The PDK used here is IHP SG13G2 with a modified .lib file: the timing, capacitance and power values were changed, while the .lef, .gds and wire RC files are unchanged. All results below are for the modified .lib, and differ from what the original PDK gives.

--- src/rtl/control_unit.sv ---
// rtl/control_unit.sv - multi-cycle sequencer driving the stack data path from 8-bit instructions
// Optional CONTROL_STACK_GUARD_EN adds a stack depth guard that traps into FAULT.
module control_unit #(
    parameter int WORD_RANGE       = 8,
    parameter int PC_RANGE         = 5,
    parameter int STACK_WORD_COUNT = 8
) (
    input  logic                  clk,
    input  logic                  reset,
    input  logic [7:0]            instr_in,
    output logic [PC_RANGE-1:0]   pc,
    input  logic [WORD_RANGE-1:0] dp_stack_in,
    input  logic [1:0]            dp_flags_in,
    output logic [WORD_RANGE-1:0] dp_data_out,
    output logic                  dp_cache_a_b_not,
    output logic                  dp_is_data_indirect,
    output logic                  dp_aluop,
    output logic                  dp_pop_operand,
    output logic                  dp_push_result,
    output logic                  dp_write_mem_result,
    output logic [WORD_RANGE-1:0] dp_write_address,
    output logic                  halted,
    output logic                  fault
);

    localparam logic [2:0] OP_PUSH = 3'b000;
    localparam logic [2:0] OP_POP  = 3'b001;
    localparam logic [2:0] OP_ADD  = 3'b010;
    localparam logic [2:0] OP_NAND = 3'b011;
    localparam logic [2:0] OP_JMP  = 3'b100;
    localparam logic [2:0] OP_JZ   = 3'b101;
    localparam logic [2:0] OP_JN   = 3'b110;

    typedef enum logic [3:0] {
        S_FETCH, S_POP_A, S_LD_A, S_POP_B, S_LD_B,
        S_EXEC, S_STORE, S_BRANCH, S_HALT, S_FAULT
    } state_t;

    state_t                  state, state_next;
    logic [7:0]              ir;
    logic [WORD_RANGE-1:0]   operand_b;
    logic [1:0]              flags;
    logic [2:0]              ir_op;
    logic                    branch_taken;
    logic                    guard_trip;

    assign ir_op = ir[7:5];

    always_comb begin
        branch_taken = 1'b0;
        case (ir_op)
            OP_JMP:  branch_taken = 1'b1;
            OP_JZ:   branch_taken = flags[0];
            OP_JN:   branch_taken = flags[1];
            default: branch_taken = 1'b0;
        endcase
    end

`ifdef CONTROL_STACK_GUARD_EN
    localparam int DEPTH_W = $clog2(STACK_WORD_COUNT + 1);
    logic [DEPTH_W-1:0] depth;

    // Checked against the incoming instruction so a violating op never strobes.
    always_comb begin
        guard_trip = 1'b0;
        case (instr_in[7:5])
            OP_PUSH:         guard_trip = (depth == DEPTH_W'(STACK_WORD_COUNT));
            OP_POP:          guard_trip = (depth == '0);
            OP_ADD, OP_NAND: guard_trip = (depth < DEPTH_W'(2));
            default:         guard_trip = 1'b0;
        endcase
    end

    always_ff @(posedge clk or posedge reset) begin
        if (reset)
            depth <= '0;
        else if (dp_push_result)
            depth <= depth + DEPTH_W'(1);
        else if (dp_pop_operand)
            depth <= depth - DEPTH_W'(1);
    end

    assign fault = (state == S_FAULT);
`else
    assign guard_trip = 1'b0;
    assign fault      = 1'b0;
`endif

    always_ff @(posedge clk or posedge reset) begin
        if (reset)
            state <= S_FETCH;
        else
            state <= state_next;
    end

    always_comb begin
        state_next = state;
        case (state)
            S_FETCH: begin
                case (instr_in[7:5])
                    OP_PUSH:                 state_next = S_LD_A;
                    OP_POP, OP_ADD, OP_NAND: state_next = S_POP_A;
                    OP_JMP, OP_JZ, OP_JN:    state_next = S_BRANCH;
                    default:                 state_next = S_HALT;
                endcase
                if (guard_trip)
                    state_next = S_FAULT;
            end
            S_POP_A:  state_next = S_LD_A;
            S_LD_A:   state_next = (ir_op == OP_ADD || ir_op == OP_NAND) ? S_POP_B : S_LD_B;
            S_POP_B:  state_next = S_LD_B;
            S_LD_B:   state_next = (ir_op == OP_POP) ? S_STORE : S_EXEC;
            S_EXEC:   state_next = S_FETCH;
            S_STORE:  state_next = S_FETCH;
            S_BRANCH: state_next = S_FETCH;
            S_HALT:   state_next = S_HALT;
            S_FAULT:  state_next = S_FAULT;
            default:  state_next = S_FETCH;
        endcase
    end

    always_ff @(posedge clk or posedge reset) begin
        if (reset) begin
            pc        <= '0;
            ir        <= '0;
            operand_b <= '0;
            flags     <= '0;
        end else begin
            case (state)
                S_FETCH: begin
                    ir <= instr_in;
                    pc <= pc + PC_RANGE'(1);
                end
                S_LD_B:
                    operand_b <= (ir_op == OP_PUSH || ir_op == OP_POP) ? '0 : dp_stack_in;
                S_EXEC, S_STORE:
                    flags <= dp_flags_in;
                S_BRANCH:
                    if (branch_taken)
                        pc <= PC_RANGE'(ir[4:0]);
                default: ;
            endcase
        end
    end

    // Caches are transparent: outside LD_A keep re-driving operand_b into cache B.
    always_comb begin
        dp_cache_a_b_not    = 1'b0;
        dp_is_data_indirect = 1'b0;
        dp_data_out         = operand_b;
        dp_aluop            = 1'b0;
        dp_pop_operand      = 1'b0;
        dp_push_result      = 1'b0;
        dp_write_mem_result = 1'b0;
        case (state)
            S_LD_A: begin
                dp_cache_a_b_not = 1'b1;
                if (ir_op == OP_PUSH) begin
                    dp_is_data_indirect = 1'b1;
                    dp_data_out         = WORD_RANGE'(ir[4:0]);
                end else begin
                    dp_data_out = dp_stack_in;
                end
            end
            S_POP_A, S_POP_B: dp_pop_operand = 1'b1;
            S_EXEC: begin
                dp_push_result = 1'b1;
                dp_aluop       = ir[5];
            end
            S_STORE: dp_write_mem_result = 1'b1;
            default: ;
        endcase
    end

    assign dp_write_address = WORD_RANGE'(ir[4:0]);
    assign halted           = (state == S_HALT);

endmodule

--- config.mk ---
export PLATFORM = ihp-sg13g2
export DESIGN_NAME = control_unit
export DESIGN_NICKNAME = d
export VERILOG_FILES = /design/src/rtl/control_unit.sv
export SDC_FILE = /design/constraint.sdc
export NUM_CORES = 1
export LEC_CHECK = 0
export ABC_AREA = 1
export BUFFER_PORTS_ARGS = -buffer_cell sg13g2_buf_2
export CAP_MARGIN = 20
export CORE_UTILIZATION = 35
export DETAILED_ROUTE_END_ITERATION = 10
export LIB_FILES = /design/modified/sg13g2_stdcell_typ_1p20V_25C.lib
export PLACE_DENSITY_LB_ADDON = 0.12
export SYNTH_ARGS = -nofsm -noshare
export SYNTH_HDL_FRONTEND = slang
export SYNTH_SLANG_ARGS = --single-unit
--- constraint.sdc ---
create_clock -name clk -period 1.1 [get_ports clk]
set_clock_uncertainty 0.05 [all_clocks]
set_input_delay 0.11 -clock clk [delete_from_list [all_inputs] [get_ports clk]]
set_output_delay 0.11 -clock clk [all_outputs]
set_load 0.02 [all_outputs]
--- ihp-sg13g2_excerpts/config.mk ---
# From ihp-sg13g2/config.mk (excerpt)
# The design's config.mk overrides what is set with ?=.
export DONT_USE_CELLS += \
sg13g2_lgcp_1 \
sg13g2_sighold \
sg13g2_slgcp_1 \
sg13g2_dfrbp_2
export MIN_ROUTING_LAYER    ?= Metal2
export MAX_ROUTING_LAYER    ?= Metal5
--- ihp-sg13g2_excerpts/tech.lef ---
# From ihp-sg13g2/lef/sg13g2_tech.lef (excerpt)
LAYER Metal1
  TYPE ROUTING ;
  DIRECTION HORIZONTAL ;
  PITCH 0.42 ;
  WIDTH 0.16 ;
END Metal1
LAYER Metal2
  TYPE ROUTING ;
  DIRECTION VERTICAL ;
  PITCH 0.48 ;
  WIDTH 0.20 ;
END Metal2
LAYER Metal3
  TYPE ROUTING ;
  DIRECTION HORIZONTAL ;
  PITCH 0.42 ;
  WIDTH 0.20 ;
END Metal3
LAYER Metal4
  TYPE ROUTING ;
  DIRECTION VERTICAL ;
  PITCH 0.48 ;
  WIDTH 0.20 ;
END Metal4
LAYER Metal5
  TYPE ROUTING ;
  DIRECTION HORIZONTAL ;
  PITCH 0.42 ;
  WIDTH 0.20 ;
END Metal5
# From ihp-sg13g2/lef/sg13g2_stdcell.lef (excerpt)
SITE CoreSite
  CLASS CORE ;
  SIZE 0.48 BY 3.78 ;
END CoreSite
--- ihp-sg13g2_excerpts/setRC.tcl ---
# From ihp-sg13g2/setRC.tcl (excerpt)
# Resistance in kohm and capacitance in pF, per um of wire. Final timing uses extracted values instead.
set_layer_rc -layer Metal2 -resistance 2.53519E-03 -capacitance 1.69121E-04
set_layer_rc -layer Metal3 -resistance 1.54329E-03 -capacitance 1.82832E-04
set_layer_rc -layer Metal4 -resistance 6.31424E-04 -capacitance 1.66454E-04
set_layer_rc -layer Metal5 -resistance 6.84051E-04 -capacitance 8.57431E-05
set_wire_rc -signal -resistance 2.07259E-03 -capacitance 1.73072E-04
set_wire_rc -clock -resistance 2.48603E-03 -capacitance 1.44812E-04
--- ihp-sg13g2_excerpts/modified/cells.lib ---
/* modified .lib (not the original values) */
/* An excerpt, not the whole library; the values are the modified ones that the flow read. Cells:
   for some kinds of gate, the type with the most total area after synthesis of run 1. It also
   covers part of the worst setup path after synthesis of run 1. Delay tables are given for some
   arcs of that path, cut to the rows and columns near its slews and loads. The other tables are
   samples, cut to their first index points. Other cells, attributes and tables are omitted. */
/* /design/modified/sg13g2_stdcell_typ_1p20V_25C.lib (modified) */
library (sg13g2_stdcell_typ_1p20V_25C) {
  delay_model : table_lookup;
  capacitive_load_unit (1,pf);
  leakage_power_unit : "1pW";
  time_unit : "1ns";
  voltage_unit : "1V";
  nom_voltage : 1.2;
  power_lut_template (POWER_7x7ds1) {
    variable_1 : input_transition_time;
    variable_2 : total_output_net_capacitance;
  }
  lu_table_template (TIMING_DELAY_7x7ds1) {
    variable_1 : input_net_transition;
    variable_2 : total_output_net_capacitance;
  }
  power_lut_template (passive_POWER_7x1ds1) {
    variable_1 : input_transition_time;
  }
  cell (sg13g2_a21oi_1) {
    area : 9.072;
    cell_leakage_power : 157.978;
    pin (Y) {
      direction : "output";
      function : "!((A1*A2)+B1)";
      timing () {
        related_pin : "A1";
        timing_sense : negative_unate;
        timing_type : combinational;
        cell_rise (TIMING_DELAY_7x7ds1) {
          index_1 ("0.0186, 0.0966, 0.174");
          index_2 ("0.001, 0.0234");
          values ( \
            "0.0530085, 0.201934", \
            "0.082092, 0.238613", \
            "0.0980124, 0.269451" \
          );
        }
      }
    }
    pin (A1) {
      direction : "input";
      capacitance : 0.00280295;
    }
    pin (A2) {
      direction : "input";
      capacitance : 0.00283603;
    }
    pin (B1) {
      direction : "input";
      capacitance : 0.00267681;
    }
  }
  cell (sg13g2_buf_1) {
    area : 7.2576;
    cell_leakage_power : 228.356;
    pin (X) {
      direction : "output";
      function : "A";
      timing () {
        related_pin : "A";
        timing_sense : positive_unate;
        timing_type : combinational;
        cell_rise (TIMING_DELAY_7x7ds1) {
          index_1 ("0.0186, 0.0966");
          index_2 ("0.001, 0.0234");
          values ( \
            "0.052683, 0.122234", \
            "0.0879528, 0.158182" \
          );
        }
      }
    }
    pin (A) {
      direction : "input";
      capacitance : 0.00237656;
    }
  }
  cell (sg13g2_dfrbpq_1) {
    area : 48.9888;
    cell_leakage_power : 1046.56;
    pin (Q) {
      direction : "output";
      function : "IQ";
      timing () {
        related_pin : "CLK";
        timing_sense : non_unate;
        timing_type : rising_edge;
        cell_fall (TIMING_DELAY_7x7ds1) {
          index_1 ("0.0186, 0.0966");
          index_2 ("0.001, 0.0234, 0.039");
          values ( \
            "0.160456, 0.217483, 0.25348", \
            "0.19957, 0.256727, 0.292867" \
          );
        }
      }
    }
    pin (CLK) {
      direction : "input";
      capacitance : 0.00324053;
      internal_power () {
        rise_power (passive_POWER_7x1ds1) {
          index_1 ("0.0186, 0.0966");
          values ( \
            "0.0171225, 0.0165238" \
          );
        }
      }
    }
    pin (D) {
      direction : "input";
      capacitance : 0.00166096;
    }
    pin (RESET_B) {
      direction : "input";
      capacitance : 0.00595139;
    }
    ff (IQ,IQN) {
      clear : "RESET_B'";
      clocked_on : "CLK";
      next_state : "D";
    }
  }
  cell (sg13g2_inv_1) {
    area : 5.4432;
    cell_leakage_power : 122.226;
    pin (Y) {
      direction : "output";
      function : "!(A)";
      internal_power () {
        related_pin : "A";
        rise_power (POWER_7x7ds1) {
          index_1 ("0.0186, 0.0966, 0.174");
          index_2 ("0.001, 0.0234, 0.039");
          values ( \
            "0.00242939, 0.00312405, 0.0031145", \
            "0.00242867, 0.00273736, 0.00286002", \
            "0.00272224, 0.00264824, 0.00272234" \
          );
        }
      }
    }
    pin (A) {
      direction : "input";
      capacitance : 0.00298215;
    }
  }
  cell (sg13g2_inv_4) {
    area : 10.8864;
    pin (Y) {
      direction : "output";
      function : "!(A)";
      timing () {
        related_pin : "A";
        timing_sense : negative_unate;
        timing_type : combinational;
        cell_fall (TIMING_DELAY_7x7ds1) {
          index_1 ("0.0966, 0.174, 0.3294");
          index_2 ("0.001, 0.0936");
          values ( \
            "0.040615, 0.14945", \
            "0.0507161, 0.192566", \
            "0.0633156, 0.257118" \
          );
        }
      }
    }
    pin (A) {
      direction : "input";
      capacitance : 0.0116699;
    }
  }
  cell (sg13g2_mux2_1) {
    area : 18.144;
    cell_leakage_power : 440.947;
    pin (X) {
      direction : "output";
      function : "(!S*A0)+(S*A1)";
      timing () {
        related_pin : "A0";
        timing_sense : positive_unate;
        timing_type : combinational;
        cell_rise (TIMING_DELAY_7x7ds1) {
          index_1 ("0.0186, 0.0966");
          index_2 ("0.001, 0.0234");
          values ( \
            "0.0575442, 0.108982", \
            "0.0834113, 0.135091" \
          );
        }
      }
    }
    pin (A0) {
      direction : "input";
      capacitance : 0.00314202;
    }
    pin (A1) {
      direction : "input";
      capacitance : 0.00325961;
    }
    pin (S) {
      direction : "input";
      capacitance : 0.00570685;
    }
  }
  cell (sg13g2_nand3_1) {
    area : 9.072;
    cell_leakage_power : 104.622;
    pin (Y) {
      direction : "output";
      function : "!(A*B*C)";
      timing () {
        related_pin : "A";
        timing_sense : negative_unate;
        timing_type : combinational;
        cell_rise (TIMING_DELAY_7x7ds1) {
          index_1 ("0.0186, 0.0966");
          index_2 ("0.001, 0.0234");
          values ( \
            "0.026131, 0.0911749", \
            "0.0502801, 0.135015" \
          );
        }
      }
    }
    pin (A) {
      direction : "input";
      capacitance : 0.00302376;
    }
    pin (B) {
      direction : "input";
      capacitance : 0.00315996;
    }
    pin (C) {
      direction : "input";
      capacitance : 0.00312813;
    }
  }
  cell (sg13g2_nor2_1) {
    area : 7.2576;
    cell_leakage_power : 124.385;
    pin (Y) {
      direction : "output";
      function : "!(A+B)";
      internal_power () {
        related_pin : "B";
        rise_power (POWER_7x7ds1) {
          index_1 ("0.0186, 0.0966");
          index_2 ("0.001, 0.0234, 0.039");
          values ( \
            "0.00380024, 0.00451104, 0.00451531", \
            "0.00365832, 0.00408012, 0.00414054" \
          );
        }
      }
    }
    pin (A) {
      direction : "input";
      capacitance : 0.00237173;
    }
    pin (B) {
      direction : "input";
      capacitance : 0.00227687;
    }
  }
  cell (sg13g2_nor2_2) {
    area : 10.8864;
    pin (Y) {
      direction : "output";
      function : "!(A+B)";
      timing () {
        related_pin : "B";
        timing_sense : negative_unate;
        timing_type : combinational;
        cell_rise (TIMING_DELAY_7x7ds1) {
          index_1 ("0.0186, 0.0966, 0.174");
          index_2 ("0.001, 0.0234, 0.039");
          values ( \
            "0.0313715, 0.10031, 0.146425", \
            "0.0521007, 0.134574, 0.181724", \
            "0.0627675, 0.163229, 0.214549" \
          );
        }
      }
    }
    pin (A) {
      direction : "input";
      capacitance : 0.00452659;
    }
    pin (B) {
      direction : "input";
      capacitance : 0.00437137;
    }
  }
  cell (sg13g2_o21ai_1) {
    area : 9.072;
    cell_leakage_power : 195.026;
    pin (Y) {
      direction : "output";
      function : "!((A1+A2)*B1)";
      timing () {
        related_pin : "A2";
        timing_sense : negative_unate;
        timing_type : combinational;
        cell_rise (TIMING_DELAY_7x7ds1) {
          index_1 ("0.0186, 0.0966, 0.174");
          index_2 ("0.001, 0.0234");
          values ( \
            "0.0596535, 0.220691", \
            "0.0896553, 0.257032", \
            "0.110713, 0.292531" \
          );
        }
      }
    }
    pin (A1) {
      direction : "input";
      capacitance : 0.0032704;
    }
    pin (A2) {
      direction : "input";
      capacitance : 0.00324038;
    }
    pin (B1) {
      direction : "input";
      capacitance : 0.00311334;
    }
  }
  cell (sg13g2_tielo) {
    area : 7.2576;
    cell_leakage_power : 108.176;
    pin (L_LO) {
      direction : "output";
      function : "0";
    }
  }
  cell (sg13g2_xnor2_1) {
    area : 14.5152;
    cell_leakage_power : 266.831;
    pin (Y) {
      direction : "output";
      function : "!(A^B)";
      timing () {
        related_pin : "A";
        timing_sense : non_unate;
        timing_type : combinational;
        cell_rise (TIMING_DELAY_7x7ds1) {
          index_1 ("0.0186, 0.0966");
          index_2 ("0.001, 0.0234, 0.039");
          values ( \
            "0.042429, 0.145404, 0.215551", \
            "0.0639115, 0.170495, 0.240926" \
          );
        }
      }
    }
    pin (A) {
      direction : "input";
      capacitance : 0.00652128;
    }
    pin (B) {
      direction : "input";
      capacitance : 0.00590244;
    }
  }
}
# results with the modified .lib
Cells and area after synthesis of run 1, for the excerpt's cell types --
Cells by type:
- dfrbpq_1 | count 27, total area 1322.7 µm²
- nor2_1 | count 24, total area 174.2 µm²
- inv_1 | count 28, total area 152.4 µm²
- nand3_1 | count 16, total area 145.2 µm²
- o21ai_1 | count 16, total area 145.2 µm²
- a21oi_1 | count 13, total area 117.9 µm²
- mux2_1 | count 6, total area 108.9 µm²
- buf_1 | count 12, total area 87.1 µm²
- nor2_2 | count 5, total area 54.4 µm²
- inv_4 | count 3, total area 32.7 µm²
- xnor2_1 | count 1, total area 14.5 µm²
- tielo | count 1, total area 7.3 µm²
- types not in the excerpt (9) | count 50, total area 444.5 µm²
- total | count 202, total area 2806.9 µm²

Slew, load and delay along the worst setup path after synthesis of run 1 --
Ideal clock, no wire load.
Launch: path kind reg-to-output, launch clock arrival 0.0000 ns
Arc by arc:
- dfrbpq_1 | pins CLK->Q, edge in and out rise->fall, slew at the input 0.0000 ns, fanout 4, load 0.0135 pF, cell delay 0.1829 ns, output arrival 0.1829 ns
- nor2_2 | pins B->Y, edge in and out fall->rise, slew at the input 0.0523 ns, fanout 8, load 0.0298 pF, cell delay 0.1341 ns, output arrival 0.3170 ns
- inv_4 | pins A->Y, edge in and out rise->fall, slew at the input 0.1424 ns, fanout 4, load 0.0133 pF, cell delay 0.0636 ns, output arrival 0.3806 ns
- nor2_2 | pins B->Y, edge in and out fall->rise, slew at the input 0.0453 ns, fanout 6, load 0.0236 pF, cell delay 0.1127 ns, output arrival 0.4933 ns
- inv_4 | pins A->Y, edge in and out rise->fall, slew at the input 0.1174 ns, fanout 4, load 0.0133 pF, cell delay 0.0589 ns, output arrival 0.5522 ns
- nor2_2 | pins B->Y, edge in and out fall->rise, slew at the input 0.0409 ns, fanout 2, load 0.0319 pF, cell delay 0.1353 ns, output arrival 0.6875 ns
- inv_4 | pins A->Y, edge in and out rise->fall, slew at the input 0.1555 ns, fanout 5, load 0.0153 pF, cell delay 0.0690 ns, output arrival 0.7565 ns
- o21ai_1 | pins A2->Y, edge in and out fall->rise, slew at the input 0.0497 ns, fanout 1, load 0.0200 pF, cell delay 0.2104 ns, output arrival 0.9669 ns
End of the path: arrival 0.9669 ns, required time 0.9400 ns, path slack -0.0269 ns

# results with the modified .lib
==> results of run 1 <==
## per-stage QoR
step | hold slack, ns | cell area [µm²]
floorplan | 0.1674 | 2830
global placement | 0.2368 | 3357
detailed placement | 0.2397 | 3357
CTS | 0.007253 | 3611
global route | 0.002368 | 3770
finish | 0.01746 | 3770
## cells by family after synthesis
family,after synthesis
other cells,1
mux,6
buf+inv,46
compound gates,34
simple gates,86
xor+xnor,2
flops,27
## cell type report
class	count	area [µm²]	share of cell area (%)
inverters	32	208.7	5.534
clock inverters	1	5.443	0.1444
tie cells	4	29.03	0.7700
repair buffers	89	861.8	22.86
clock buffers	7	87.09	2.310
flip-flops and latches	27	1332	35.32
multi-input cells	128	1246	33.06
## sequential cells by signal, summed over array words and instances (netlist names)
name       cells
state          4
flags          2
ir             8
operand_b      8
pc             5
## power groups by stage
| stage | Clock, mW | Combinational [mW] | Sequential [mW] |
|---|---|---|---|
| 2_1_floorplan | 0 | 1.51 | 3.29 |
| 3_3_place_gp | 0 | 2.42 | 3.25 |
| 3_5_place_dp | 0 | 2.42 | 3.26 |
| 4_1_cts | 0.535 | 2.63 | 3.23 |
| 5_1_grt | 0.574 | 3.04 | 3.27 |
| 6_report | 0.527 | 2.79 | 3.23 |
## worst paths after layout
path,start,endpoint,depth (start not counted)
setup / recovery,state[2]$_DFF_PP0_,dp_data_out[3],8
hold / removal,dp_flags_in[0],flags[0]$_DFFE_PP0P_,2
setup reg to reg,state[2]$_DFF_PP0_,pc[1]$_DFFE_PP0P_,9
hold reg to reg,flags[1]$_DFFE_PP0P_,flags[1]$_DFFE_PP0P_,1
max in group asynchronous,reset,flags[1]$_DFFE_PP0P_,4
min in group asynchronous,reset,operand_b[4]$_DFFE_PP0P_,3
## layout by cell type (no fill, tap or decap), types with 2 or more instances in the layout
master    count
a21oi_1      12
inv_1        24
nor2_1       24
buf_2        53
nor2_2        5
buf_8         5
inv_2         4
buf_1        28
nand2_2       2
dfrbpq_2      5
buf_4         9
nand3_1      16
nor3_2        7
nand2b_1      2
tielo         4
mux2_1        6
nand2_1      16
dfrbpq_1     22
a21o_1        5
inv_4         5
o21ai_1      16
nor3_1        7
nor2b_1       5
## per-layer routing
metal	track usage, %	vias up	share of wire (%)
Metal1	-	828	-
Metal4	0	0	0.52
Metal5	0	-	0
Metal3	8.707	8	44
Metal2	13.16	621	55
## repair_timing
action,in CTS,in global routing
hold buffers,0,1
hold endpoints to repair,0,1
pin swaps,8,3
resized for setup,19,19
setup buffers,12,7
setup endpoints to repair,12,38
==> run metrics, run 1 <==
final cell count without fillers=288; warning count from the yosys run=1; Syn Area/Cell=13.90 µm²; slowest CP cell=dfrbpq_2; DRT Pass-1 Iters=4; Max VDD drop=0.01712 V; Core Rows=23; Slew Limit Headroom=89.15%; WS Path Type=register to output port; Synth Register Bits=27; worst hold-check path type=input port to register; critical path, cell by cell=nor2_2 > nand3_1 > buf_4 > buf_2 > nor3_1 > a21oi_1 > o21ai_1 > buf_2; clock buffer depth=2; routed wire length on Metal4=slightly above 30 µm; Nets=307; leading register cell type out of synthesis=dfrbpq_1; max-slew violation count=0; largest net degree at the start of global routing=9; Least-Margin Pin Slew=0.2720 ns; CTS Buf Count=5; fin util=48.57%; top-count cell post-synth=inv_1; clock share of power=8.1%; top cells by area, synth=dfrbpq_1 (47%), nor2_1 (6.2%), inv_1 (5.4%); internal power=4.879 mW; Worst Path Buf+Inv=3; DIE AREA=15510 µm²; Critical Path RT=0.94 ns; Crit path top cell by count=buf_2; drt wl/cell=~20 µm; Well Taps=0; worst slack, placed=between 0.02 and 0.03 ns; Pwr Density=about 1700 nW/µm²; mux contribution to synthesized area=3.878%; number of global-route vias before repair=1539; diodes inserted=0; final hold violations=0; Netlist cell types=21; Area Overhead vs Synth=34.32%; Final setup viols=25; complex-gate fraction of the synthesized area=11.64%; crit path DAT=roughly 1.2 ns; largest family of logic cells by synthesized area=simple AND/OR/NAND/NOR gates; simple-gate area share of the yosys netlist=25.47%; Max Clock Freq=0.7644 GHz; via/cell ratio=between 5 and 6; part of the power in combinational logic=42.6%; DRT Wirelength=5920 µm; ANT nets after route=0; Metal3 routed wirelength=2613 µm; CTS HTree Levels=2; post-synthesis sequential area ratio=a little under half; final setup TNS=-2.145 ns; total power=approximately 6.5 mW; Crit Path Max Fanout=5; Die Wd=124.6 µm; Max Cap Viol=0; CTS root buf=buf_4; routability congestion estimate=just under 0.5; Mapped Cells=202; Port Buf Inserts=44; fin crit period=1.308 ns; status=finished, violations left; CP Capture Type=output port; worst skew pair latency=0.22 ns; Synth area leader=dfrbpq_1; sequential power share=49.4%; filler cell count=491; worst stage delay on the critical path=0.20 ns; CTS clock-pin slew for the worst setup and hold paths=0.06 ns; Placed Cells=261; Crit path max-delay family=buffers and inverters; IO Pins=49; period utilization=118.9%; failing checks=setup timing; NetSw=~1.7 mW; RSZ-0062 raised after global routing=true; top post-synthesis cells by count=inv_1 (28), dfrbpq_1 (27), nor2_1 (24), nand2_1 (18); worst setup margin=-0.2082 ns; Metal2 WL=3275 µm; Congestion Overflow GR=0; drt drc=0; switching part of the total=25.48%; LEAKAGE=498.4 nW; Initial Util=between 30 and 40%; share of layout cells above drive strength 1=33.68%; clock sink count=27; Synth Cell Area=around 2800 µm²; Iter 0 DRT Violations=65; post-synthesis xor/xnor area fraction=around 1.0%; top cell type's share of synthesized area=47.12%; r2r setup slk=-0.08 ns; max-fanout violation count=0; initial antenna violation count=0; Die Height=about 120 µm; GRT Total Usage=between 5 and 6%; Detail Placement HPWL=4660 µm; first-pass GRT wire length=9194 µm; CP Launch Type=register; CTS tree=built; Vias=1457; core area=7762 µm²
Note: power is estimated with default switching activity, not from simulation.
==> run 2: changes to the inputs <==
SETUP_SLACK_MARGIN = 0.3   (was default)
# results with the modified .lib
==> run metrics, run 2 (synthesized netlist as in run 1, its figures left out) <==
status=finished, violations left; failing checks=setup timing; Max VDD drop=0.01449 V; diodes inserted=0; initial antenna violation count=0; via/cell ratio=approximately 5.3; crit path DAT=1.11 ns; Crit Path Max Fanout=8; filler cell count=477; worst setup margin=-0.1711 ns; number of global-route vias before repair=1643; ANT nets after route=0; CP Launch Type=register; GRT Total Usage=5.587%; IO Pins=just under 50; Congestion Overflow GR=0; drt wl/cell=20.85 µm; drt drc=0; Placed Cells=approximately 260; DRT Pass-1 Iters=4; total power=7.210 mW; Pwr Density=1788 nW/µm²; Die Wd=124.6 µm; worst stage delay on the critical path=0.22 ns; Area Overhead vs Synth=43.63%; Detail Placement HPWL=4565 µm; most frequent cells in the layout=buf_2 (58), buf_1 (24), inv_1 (21); WS Path Type=register to output port; Regs by FF count=ir x8, operand_b x8, pc x5; CTS HTree Levels=2; DIE AREA=15510 µm²; hold slack final=0.02124 ns; CTS root buf=buf_4; final hold violations=0; critical path, cell by cell=nor2_2 > nand3_1 > buf_4 > nor2_2 > inv_4 > o21ai_1 > buf_2; CP Capture Type=output port; max-fanout violation count=0; fin util=51.94%; Critical Path RT=0.94 ns; CTS clock-pin slew for the worst setup and hold paths=0.06 ns; largest net degree at the start of global routing=9; period utilization=115.6%; Least-Margin Pin Slew=0.1803 ns; Slew Limit Headroom=92.81%; DRT Wirelength=6152 µm; LEAKAGE=480.3 nW; Initial Util=36.16%; r2r setup slk=-0.07 ns; core area=7762 µm²; Core Rows=23; max-slew violation count=0; first-pass GRT wire length=9806 µm; slowest CP cell=dfrbpq_2; Max Clock Freq=about 0.79 GHz; clock buffer depth=2; final cell count without fillers=295; CTS Buf Count=5; RSZ-0062 raised after global routing=true; share of layout cells above drive strength 1=43.73%; Port Buf Inserts=44; Iter 0 DRT Violations=73; CTS tree=built; worst hold-check path type=input port to register; commonest non-fill, non-tap cell in the layout=buf_2; Nets=314; routability congestion estimate=0.5108; Max Cap Viol=0; Die Height=around 120 µm; worst skew pair latency=0.21 ns; Vias=1564; Crit path top cell by count=nor2_2; Final setup viols=21; Well Taps=0; clock sink count=27; fin crit period=1.271 ns
==> run 2: cell count changes in the layout (fill, tap and decap cells not counted), sizes merged <==
cell | previous run | this run
buf | 95 | 101
dlygate4sd3 | 1 | 2
==> run 2: final timing paths <==
path                       depth (start not counted)                 start                       end
max reg2reg                                        8    state[3]$_DFF_PP0_         pc[0]$_DFFE_PP0P_
max in group asynchronous                          3                 reset  operand_b[6]$_DFFE_PP0P_
min reg2reg                                        1  flags[0]$_DFFE_PP0P_      flags[0]$_DFFE_PP0P_
max                                                7    state[2]$_DFF_PP0_            dp_data_out[4]
min                                                3           instr_in[1]         ir[1]$_DFFE_PP0P_
min in group asynchronous                          2                 reset  operand_b[3]$_DFFE_PP0P_
==> run 2: power by group <==
| part | switching (mW) | total (mW) | internal [mW] |
|---|---|---|---|
| combinational | 1.39 | 3.40 | 2.02 |
| clock | 0.228 | 0.515 | 0.286 |
| sequential | 0.212 | 3.30 | 3.08 |
==> run 2: area by class of cell <==
cell class | instances | area [µm²] | area share (%)
Clock buffer | 7 | 87.09 | 2.160
Clock inverter | 1 | 5.443 | 0.1350
Inverter | 32 | 232.2 | 5.761
Multi-Input combinational cell | 128 | 1310 | 32.49
Sequential cell | 27 | 1337 | 33.17
Tie cell | 4 | 29.03 | 0.7201
Timing Repair Buffer | 96 | 1031 | 25.56
==> run 2: critical path, delay by kind of cell (launching register included) <==
kind,cells,cell delay [ns]
buffers and inverters,3,0.31
AND/OR/NAND/NOR,3,0.26
flip-flops,1,0.22
AO/OA/AOI/OAI,1,0.11
==> run 2: per-stage QoR <==
stage	setup slack (ns)	TNS [ns]	area (µm²)
6_report	-0.1711	-1.910	4032
5_1_grt	-0.2754	-4.722	4032
4_1_cts	-0.1628	-1.622	3763
3_5_place_dp	0.007202	0	3333
3_3_place_gp	0.01840	0	3333
2_1_floorplan	-0.02504	-0.09960	2858
==> run 2: layer usage <==
| metal | track usage, % | vias to the layer above | part of all wire (%) | wire (µm) |
|---|---|---|---|---|
| Metal3 | 8.821 | 22 | 44 | 2715 |
| Metal5 | 0 | - | 0.065 | 4 |
| Metal1 | - | 848 | - | - |
| Metal4 | 0 | 2 | 0.99 | 61 |
| Metal2 | 14.20 | 692 | 55 | 3371 |
==> run 2: timing repair <==
action | CTS | global route
resized for setup | 32 | 36
pin swaps | 13 | 13
hold buffers | 0 | 2
setup buffers | 20 | 7
hold endpoints to repair | 0 | 2
setup endpoints to repair | 42 | 42
